$ cat src/rtl/fetch_prefetch_queue_if.sv
// Fetch-stage bus: instruction memory port, redirect input and the decode-side handshake.
// The fetch stage drives the master modport; memory/decode/ALU side drives the slave modport.
interface fetch_prefetch_queue_if #(
    parameter int DEPTH   = 4,
    parameter int PC_W    = 16,
    parameter int INSTR_W = 32
);
    localparam int OCC_W = $clog2(DEPTH) + 1;

    logic [PC_W-1:0]    imem_addr;
    logic [INSTR_W-1:0] imem_data;
    logic               flush_pipeline;
    logic [PC_W-1:0]    redirect_pc;
    logic               dec_ready;
    logic               out_valid;
    logic [INSTR_W-1:0] out_instr;
    logic [PC_W-1:0]    out_pc;
    logic [OCC_W-1:0]   occupancy;

    modport master (
        output imem_addr,
        input  imem_data,
        input  flush_pipeline,
        input  redirect_pc,
        input  dec_ready,
        output out_valid,
        output out_instr,
        output out_pc,
        output occupancy
    );

    modport slave (
        input  imem_addr,
        output imem_data,
        output flush_pipeline,
        output redirect_pc,
        output dec_ready,
        input  out_valid,
        input  out_instr,
        input  out_pc,
        input  occupancy
    );
endinterface

$ cat src/rtl/fetch_prefetch_queue.sv
// Instruction prefetch stage: owns the PC, fetches one word per cycle into a small
// {pc, instr} FIFO and hands the head to decode; a flush empties the FIFO and redirects fetch.
module fetch_prefetch_queue #(
    parameter int              DEPTH    = 4,
    parameter int              PC_W     = 16,
    parameter int              INSTR_W  = 32,
    parameter logic [PC_W-1:0] RESET_PC = '0
) (
    input logic                    clk,
    input logic                    rst,
    fetch_prefetch_queue_if.master bus
);
    localparam int PTR_W = $clog2(DEPTH);
    localparam int OCC_W = PTR_W + 1;

    logic [PC_W-1:0]    pc;
    logic [PTR_W-1:0]   rd_ptr;
    logic [PTR_W-1:0]   wr_ptr;
    logic [OCC_W-1:0]   occ;
    logic [PC_W-1:0]    pc_mem    [DEPTH];
    logic [INSTR_W-1:0] instr_mem [DEPTH];

    logic not_empty;
    logic pop;
    logic push;

    // A full queue can still accept a word in the cycle its head leaves.
    always_comb begin
        not_empty = (occ != '0);
        pop       = not_empty & bus.dec_ready;
        push      = ~bus.flush_pipeline & ((occ < OCC_W'(DEPTH)) | pop);
    end

    always_ff @(posedge clk) begin
        if (rst) begin
            pc     <= RESET_PC;
            rd_ptr <= '0;
            wr_ptr <= '0;
            occ    <= '0;
        end else if (bus.flush_pipeline) begin
            pc     <= bus.redirect_pc;
            rd_ptr <= '0;
            wr_ptr <= '0;
            occ    <= '0;
        end else begin
            if (push) begin
                pc     <= pc + PC_W'(1);
                wr_ptr <= wr_ptr + PTR_W'(1);
            end
            if (pop) begin
                rd_ptr <= rd_ptr + PTR_W'(1);
            end
            case ({push, pop})
                2'b10:   occ <= occ + OCC_W'(1);
                2'b01:   occ <= occ - OCC_W'(1);
                default: occ <= occ;
            endcase
        end
    end

    // Storage carries no reset; empty entries are masked on the outputs instead.
    always_ff @(posedge clk) begin
        if (push && !rst) begin
            pc_mem[wr_ptr]    <= pc;
            instr_mem[wr_ptr] <= bus.imem_data;
        end
    end

    always_comb begin
        bus.imem_addr = pc;
        bus.out_valid = not_empty;
        bus.out_pc    = not_empty ? pc_mem[rd_ptr]    : '0;
        bus.out_instr = not_empty ? instr_mem[rd_ptr] : '0;
        bus.occupancy = occ;
    end
endmodule

$ cat src/flat_wrapper.sv
// flat-port wrapper written by rule: the top's interface ports become plain ports
module fetch_prefetch_queue_flat 
#(
    parameter int              DEPTH    = 4,
    parameter int              PC_W     = 16,
    parameter int              INSTR_W  = 32,
    parameter logic [PC_W-1:0] RESET_PC = '0
)
  (clk, rst, bus_imem_addr, bus_imem_data, bus_flush_pipeline, bus_redirect_pc, bus_dec_ready, bus_out_valid, bus_out_instr, bus_out_pc, bus_occupancy);
  fetch_prefetch_queue_if #(.DEPTH(DEPTH), .PC_W(PC_W), .INSTR_W(INSTR_W)) bus_i ();
  input logic clk;
  input logic rst;
  output wire logic [$bits(bus_i.imem_addr)-1:0] bus_imem_addr;
  input wire logic [$bits(bus_i.imem_data)-1:0] bus_imem_data;
  input wire logic [$bits(bus_i.flush_pipeline)-1:0] bus_flush_pipeline;
  input wire logic [$bits(bus_i.redirect_pc)-1:0] bus_redirect_pc;
  input wire logic [$bits(bus_i.dec_ready)-1:0] bus_dec_ready;
  output wire logic [$bits(bus_i.out_valid)-1:0] bus_out_valid;
  output wire logic [$bits(bus_i.out_instr)-1:0] bus_out_instr;
  output wire logic [$bits(bus_i.out_pc)-1:0] bus_out_pc;
  output wire logic [$bits(bus_i.occupancy)-1:0] bus_occupancy;
  assign bus_imem_addr = bus_i.imem_addr;
  assign bus_i.imem_data = bus_imem_data;
  assign bus_i.flush_pipeline = bus_flush_pipeline;
  assign bus_i.redirect_pc = bus_redirect_pc;
  assign bus_i.dec_ready = bus_dec_ready;
  assign bus_out_valid = bus_i.out_valid;
  assign bus_out_instr = bus_i.out_instr;
  assign bus_out_pc = bus_i.out_pc;
  assign bus_occupancy = bus_i.occupancy;
  fetch_prefetch_queue #(.DEPTH(DEPTH), .PC_W(PC_W), .INSTR_W(INSTR_W), .RESET_PC(RESET_PC)) u_core (.clk(clk), .rst(rst), .bus(bus_i));
endmodule
$ cat config.mk
export PLATFORM = ihp-sg13g2
export DESIGN_NAME = fetch_prefetch_queue_flat
export DESIGN_NICKNAME = d
export VERILOG_FILES = /design/src/rtl/fetch_prefetch_queue_if.sv /design/src/rtl/fetch_prefetch_queue.sv /design/src/flat_wrapper.sv
export SDC_FILE = /design/constraint.sdc
export NUM_CORES = 1
export LEC_CHECK = 0
export ABC_CLOCK_PERIOD_IN_PS = 2900
export BUFFER_PORTS_ARGS = -buffer_cell sg13g2_buf_2
export CAP_MARGIN = 20
export CORE_ASPECT_RATIO = 0.6
export CORE_MARGIN = 35
export CORE_UTILIZATION = 63
export DETAILED_ROUTE_END_ITERATION = 16
export GPL_TIMING_DRIVEN = 0
export PLACE_DENSITY = 0.95
export SLEW_MARGIN = 20
export SYNTH_ARGS = -nofsm -noshare
export SYNTH_HDL_FRONTEND = slang
export SYNTH_SLANG_ARGS = --single-unit
$ cat constraint.sdc
create_clock -name clk -period 2.9 [get_ports clk]
set_clock_uncertainty 0.2 [all_clocks]
set_input_delay 0.58 -clock clk [delete_from_list [all_inputs] [get_ports clk]]
set_output_delay 0.58 -clock clk [all_outputs]
set_load 0.01 [all_outputs]
Yosys cells after proc, flatten, opt, wreduce, memory -nomap -nowiden
Memory sizes are Yosys's and may differ from the RTL's. A register that Yosys moved wholly into a read port is not among the register bits.
Index checks and enable logic that the tools add are counted.
Widths: inputs -> output; s select.
Cells by class
  add/sub/neg operators: 5
  order comparisons: 1
  eq/ne operators: 2
  multiplexer cells: 11
  bitwise gates (word level): 4
  reductions and logical operators: 6
Operator list (count)
  $mux 16: 3
  $mux 32: 1
  $add 16x1->16 const B: 1
  $mux 2: 4
  $pmux 3 s2: 1
  $add 2x1->2 const B: 2
  $reduce_bool 2->1: 2
  $add 3x1->3 const B: 1
  $lt 3x3->1 const B: 1
  $reduce_bool 3->1: 1
  $sub 3x1->3 const B: 1
  $and 1x1->1: 2
  $eq 2x1->1 const B: 1
  $eq 2x2->1 const B: 1
  $mux 1: 2
  $reduce_or 2->1: 1
  $logic_and 1x1->1: 1
  $logic_not 1->1: 1
  $not 1->1: 1
  $or 1x1->1: 1
Word-level totals
  bits in registers: 23
  bits in writable memories: 192
  memories kept: 2
Memories
  u_core.instr_mem: depth 4, width 32, rd ports 1, clocked after Yosys merged registers in 1, write ports 1, line fetch_prefetch_queue.sv:21  | logic [INSTR_W-1:0] instr_mem [DEPTH];
  u_core.pc_mem: depth 4, width 16, rd ports 1, clocked after Yosys merged registers in 1, write ports 1, line fetch_prefetch_queue.sv:20  | logic [PC_W-1:0] pc_mem [DEPTH];

Logic depth before layout (Yosys ltp)
Gate-level depths: netlist (run 1).
  word-level depth: 7
  gate-level depth with buffers: 9

Worst setup path before layout (run 1)
Ideal clock, no wire load.
  path type: reg-to-output
  start point: reg (tool-made name)
  end point: out bus_out_instr[26]
  data arrival time: 0.915 ns
  data required time: 2.120 ns
  path slack: 1.205 ns
  cell stages (with the launch flop): 6
  buffers on the path: 3
  cell sequence: dfrbpq_1 -> buf_1 -> buf_4 -> buf_4 -> mux4_1 -> and2_1
RTL lines
  end, declared: line flat_wrapper.sv:19  | output wire logic [$bits(bus_i.out_instr)-1:0] bus_out_instr;

==> flow_summary.ini, run 1 <==
[run_status]
status = completed

[drt]
avgRoutedWirePerCell_um = 32.6
drt-vias-per-instance = 5.79
metal3_wirelength_um = 16500
postRouteWirelength_um = 36800
metal2Wirelength_um = 19600
metal4_wirelength_um = 539
remaining_drc_errors = 0
routed-via-count = 6528
drt_first_pass_iters = 4
antenna_violating_nets_post_route = 0
first_iter_violations = 327

[floorplan]
floorplan.io_pins = 120
placeableCoreArea_um2 = 28300
die_h_um = 202
fp.dieW_um = 291
start_util_pct = 65.0
die_area_um2 = 58800
num_rows = 34
num_tap_cells = 0

[synth]
syn_inst = 713
post_synth_instance_area_um2 = 18400
yosys_warnings = 1
synth.largest_area_cell = sg13g2_dfrbpq_1
seq_area_frac_synth_pct = 57.8
yosysUniqueCellTypes = 35
netlist_top_cells_area = sg13g2_dfrbpq_1, sg13g2_mux2_1, sg13g2_mux4_1, sg13g2_and2_1, sg13g2_buf_8
synth.ff_latch_count = 217
post-synth-top-area-fraction_pct = 57.8
synth_area_per_cell_um2 = 25.8
yosys_most_used_dff = sg13g2_dfrbpq_1
post-synth-top-count-cell = sg13g2_dfrbpq_1
synth_commonest_cells = sg13g2_dfrbpq_1, sg13g2_mux2_1, sg13g2_and2_1

[hold_path]
type_of_the_worst_min_delay_path = flop to flop

[sta]
actual_slew_at_the_worst_max_slew_pin_ns = 0.435
final_setup_tns_ns = 0
drv_fanout = 0
max-slew-margin-rel_pct = 82.6
rsz0062_at_grt = false
timing.final.setup_violations = 0
post-route-min-period_ns = 2.76
timing.fmax_mhz = 362
final_min_period_over_clock_period_pct = 95.2
final_hold_viol_count = 0
final-max-slew-violation-count = 0

[global_routing]
grt_antenna_before_repair = 0
groute.usage.overall_pct = 7.88
via_count_of_the_first_global_routing_pass = 7060
grt_pass1_wl_um = 54200
grt_max_degree = 9
grt.overflow.total = 0

[setup_path]
bufs_and_invs_on_worst_path = 6
required_ns = 2.12
endpoint_kind = primary output
path_delay_family = buffers and inverters
critPathKind = flop to primary output
timing.critical_path.slowest_stage_cell = sg13g2_buf_1
critPathLaunchType = flop
worstPathArrival_ns = 1.98
timing.critical_path.fanout_max = 8
path_cells = buf_1 -> buf_4 -> buf_2 -> buf_4 -> buf_1 -> mux4_1 -> and2_1 -> buf_2
slowest_delay_ns = 0.36

[clock_tree]
cts_inserted_buffers = 33
clk-insertion-delay-late_ns = 0.29
cts_tree = done
cts_setup_buffers = 0
cts.reportedPaths.clkPinSlew_ns = 0.03
ctsHtreeMaxLevel = 2
clock_sinks = 217
root_buffer = sg13g2_buf_8
clockBufferDepth = 3

[cells_and_area]
nFillCells = 948
stdcell_count = 1127
finish.net_count = 1179
synthToLayoutAreaGrowth_pct = 23.9
post_route_cells_drive_above_1_share_pct = 17.5
final_area_um2 = 22800
sequential_cell_area_um2 = 10600
multi_input_comb_area_um2 = 7000
diodes = 0

[place]
placed_cell_area_um2 = 21400
place.detailed.instances = 1092
number_of_input_and_output_port_buffers_inserted = 117
place.detailed.hpwl_um = 28600
place_congestion = 0.500

[power]
power_density_nw_per_um2 = 347
vdd_drop_max_v = 0.0140
power.static_leakage_nw = 537

[run]
timing.max_cap.violations = 0
[metal layers]
layer	track usage, %	share of wire (%)
Metal5	0	0.13
Metal4	0	1.5
Metal3	13.4	45
Metal2	18.7	53
[metrics by stage]
step / setup WS (ns) / util (%) / hold WS (ns) / power (mW)
floorplan: 1.20 / - / 0.0623 / 5.27
global placement: 0.884 / 74.2 / 0.0750 / 5.47
detailed placement: 0.0555 / 75.4 / 0.0811 / 5.53
CTS: 0.110 / 80.5 / 0.0886 / 7.92
global route: 0.0109 / 80.5 / 0.104 / 8.10
finish: 0.139 / 80.5 / 0.0890 / 7.91
[registers in the layout, indices dropped and copies added, names as in the netlist, named ones only]
register	count
u_core.instr_mem	128
u_core.rd_ptr	2
u_core.bus.occupancy	3
u_core.bus.imem_addr	16
u_core.wr_ptr	2
u_core.pc_mem	64
[timing repair]
item	CTS	global route
hold buffers	0	0
endpoints found under the setup margin	16	0
resized for setup	1	0
[worst register-to-register path, stage delays in order (launching register included)]
cell	delay [ns]
sg13g2_dfrbpq_1	0.22
sg13g2_nor2b_1	0.11
sg13g2_buf_2	0.10
sg13g2_buf_1	0.18
sg13g2_nor4_2	0.24
sg13g2_buf_8	0.14
sg13g2_buf_1	0.31
sg13g2_buf_8	0.17
sg13g2_buf_1	0.27
sg13g2_mux2_1	0.23
[power by group]
part           internal, mW  switching, mW
clock network          1.57          0.828
registers              4.64          0.168
logic                 0.425          0.274
[area by class of cell]
class / instances / area share (%)
Multi-Input combinational cell: 424 / 30.7
Clock inverter: 1 / 0.0239
Sequential cell: 217 / 46.6
Clock buffer: 34 / 6.29
Buffer: 63 / 3.02
Timing Repair Buffer: 163 / 6.13
Inverter: 8 / 0.271
Tie cell: 217 / 6.91
[kinds of logic (layout without fill, tap and decap cells)]
kind of cell           Yosys count  in the layout  synth area share (%)
buffers and inverters           71            269                  4.08
AND/OR/NAND/NOR                148            148                  7.54
AO/OA/AOI/OAI                   35             35                  1.74
multiplexers                   232            232                  28.1
flip-flops                     217            217                  57.8
other                            1            217                0.0395
XOR/XNOR                         9              9                 0.710
[cell usage in the layout, fill, tap and decap left out, drive strengths merged, types with 2 or more instances in the layout]
| master | n |
|---|---|
| or2 | 5 |
| a21oi | 17 |
| o21ai | 17 |
| and4 | 7 |
| mux4 | 48 |
| xor2 | 3 |
| nor3 | 9 |
| nor2 | 25 |
| nor4 | 11 |
| dfrbpq | 217 |
| and3 | 2 |
| tiehi | 217 |
| mux2 | 184 |
| nor2b | 4 |
| and2 | 51 |
| xnor2 | 6 |
| nand2 | 19 |
| buf | 260 |
| inv | 9 |
| nand3 | 4 |
| nand4 | 7 |
[worst paths after layout]
check	cells past startpoint	endpoint	slack, ns	from
setup / recovery	8	bus_out_pc[4]	0.14	flop
hold / removal	2	u_core.pc_mem[3][2]	0.09	u_core.pc_mem[3][2]
setup reg to reg	9	u_core.pc_mem[0][11]	0.60	u_core.bus.occupancy[2]
hold reg to reg	2	u_core.pc_mem[3][2]	0.09	u_core.pc_mem[3][2]
Note: power is estimated with default switching activity, not from simulation.
==> run 2: changes to the inputs <==
Settings changed: PLACE_DENSITY 0.95 to 0.88.
==> flow_summary.ini, run 2 (synthesis results as in run 1) <==
[hold_path]
type_of_the_worst_min_delay_path = flop to flop

[clock_tree]
cts_inserted_buffers = 33
cts.reportedPaths.clkPinSlew_ns = 0.03
cts_tree = done
clock_sinks = 217
post_cts_hold_buffer_count = 0
ctsHtreeMaxLevel = 2
clockBufferDepth = 3
root_buffer = sg13g2_buf_8
clk-insertion-delay-late_ns = 0.30

[setup_path]
worstPathArrival_ns = 1.93
critPathKind = flop to primary output
endpoint_kind = primary output
timing.critical_path.fanout_max = 8
critPathLaunchType = flop
required_ns = 2.12

[power]
power_density_nw_per_um2 = 348
clockPowerShare_pct = 30.6
totalPowerFinal_mw = 7.93
power.static_leakage_nw = 529
comb_power_share_pct = 8.8
power_frac_seq_pct = 60.6
switchingPower_mw = 1.29
internal_power_mw = 6.64
vdd_drop_max_v = 0.00695
switching_share_pct = 16.3

[drt]
avgRoutedWirePerCell_um = 32.6
top_layer = Metal4
postRouteWirelength_um = 36700
first_iter_violations = 289
antenna_violating_nets_post_route = 0
routed-via-count = 6520
metal4_wirelength_um = 533
metal3_wirelength_um = 16700
metal2Wirelength_um = 19500
drt_first_pass_iters = 4
remaining_drc_errors = 0
drt-vias-per-instance = 5.79

[sta]
final_hold_viol_count = 0
worst_slack_on_hold_paths_ns = 0.0943
timing.fmax_mhz = 369
final_setup_tns_ns = 0
max-slew-margin-rel_pct = 82.6
fin_ws_ns = 0.190
post-route-min-period_ns = 2.71
rsz0062_at_grt = false
timing.final.setup_violations = 0
final-max-slew-violation-count = 0
actual_slew_at_the_worst_max_slew_pin_ns = 0.437
drv_fanout = 0
final_min_period_over_clock_period_pct = 93.4

[global_routing]
grt.overflow.total = 0
via_count_of_the_first_global_routing_pass = 7089
groute.usage.overall_pct = 7.86
grt_antenna_before_repair = 0
grt_max_degree = 9
grt_pass1_wl_um = 54300

[cells_and_area]
diodes = 0
most-common-layout-cells = sg13g2_dfrbpq_1, sg13g2_tiehi, sg13g2_mux2_1
stdcell_count = 1127
top_register = u_core.instr_mem
synthToLayoutAreaGrowth_pct = 24.0
post_route_cells_drive_above_1_share_pct = 17.6
finish.net_count = 1179
largest_reg_flops = 128

[place]
place.detailed.instances = 1092
place_congestion = 0.499
number_of_input_and_output_port_buffers_inserted = 117
dp_worst_setup_slack_ns = 0.0838
place.detailed.hpwl_um = 27800

[floorplan]
num_rows = 34
fp.dieW_um = 291
start_util_pct = 65.0
floorplan.io_pins = 120
die_area_um2 = 58800
num_tap_cells = 0
placeableCoreArea_um2 = 28300
die_h_um = 202

[run_status]
status = completed

[run]
timing.max_cap.violations = 0
run 2: changes by cell type in the layout (fill, tap and decap cells not counted):
cell          previous run  this run
sg13g2_buf_1            70        69
sg13g2_buf_2           141       142
run 2: worst max-delay path, stage by stage, from the launching register on:
cell,delay [ns]
sg13g2_dfrbpq_1,0.17
sg13g2_buf_1,0.09
sg13g2_buf_4,0.13
sg13g2_buf_2,0.23
sg13g2_buf_4,0.18
sg13g2_buf_1,0.34
sg13g2_mux4_1,0.32
sg13g2_and2_1,0.09
sg13g2_buf_2,0.09
run 2: worst paths after layout:
path	slack, ns	from	end	cells after the start
setup / recovery	0.19	flop	bus_out_pc[9]	8
hold reg to reg	0.09	u_core.pc_mem[3][1]	u_core.pc_mem[3][1]	2
hold / removal	0.09	u_core.pc_mem[3][1]	u_core.pc_mem[3][1]	2
setup reg to reg	0.66	u_core.bus.occupancy[2]	u_core.pc_mem[0][9]	9
run 2: power groups by stage:
stage	combinational (mW)	clock, mW	sequential (mW)
after detailed placement	0.682	0	4.83
after CTS	0.695	2.43	4.81
after floorplan	0.502	0	4.77
final	0.697	2.43	4.81
after global routing	0.758	2.52	4.84
after global placement	0.652	0	4.82
run 2: layer usage:
metal   track usage (%)  up-vias
Metal3             13.3       91
Metal5                0        -
Metal4                0        0
Metal2             18.6     3018
Metal1                -     3411
run 2: stage by stage:
step                      cell area (um2)  util (%)
after global routing                22800      80.5
final                               22800      80.5
after detailed placement            21400      75.4
after global placement              21000      74.2
after CTS                           22800      80.5
after floorplan                     20000         -
run 2: what timing repair did:
action	in CTS	in global routing
gates resized for setup	2	0
setup buffers	0	0
endpoints found under the setup margin	13	0
run 2: cell type report:
type / count / area, um2
multi-input cells: 424 / 7000
inverters: 8 / 61.7
tie cells: 217 / 1570
clock buffers: 34 / 1430
flip-flops and latches: 217 / 10600
clock inverters: 1 / 5.44
repair buffers: 163 / 1400
fillers: 978 / 5520
plain buffers: 63 / 689
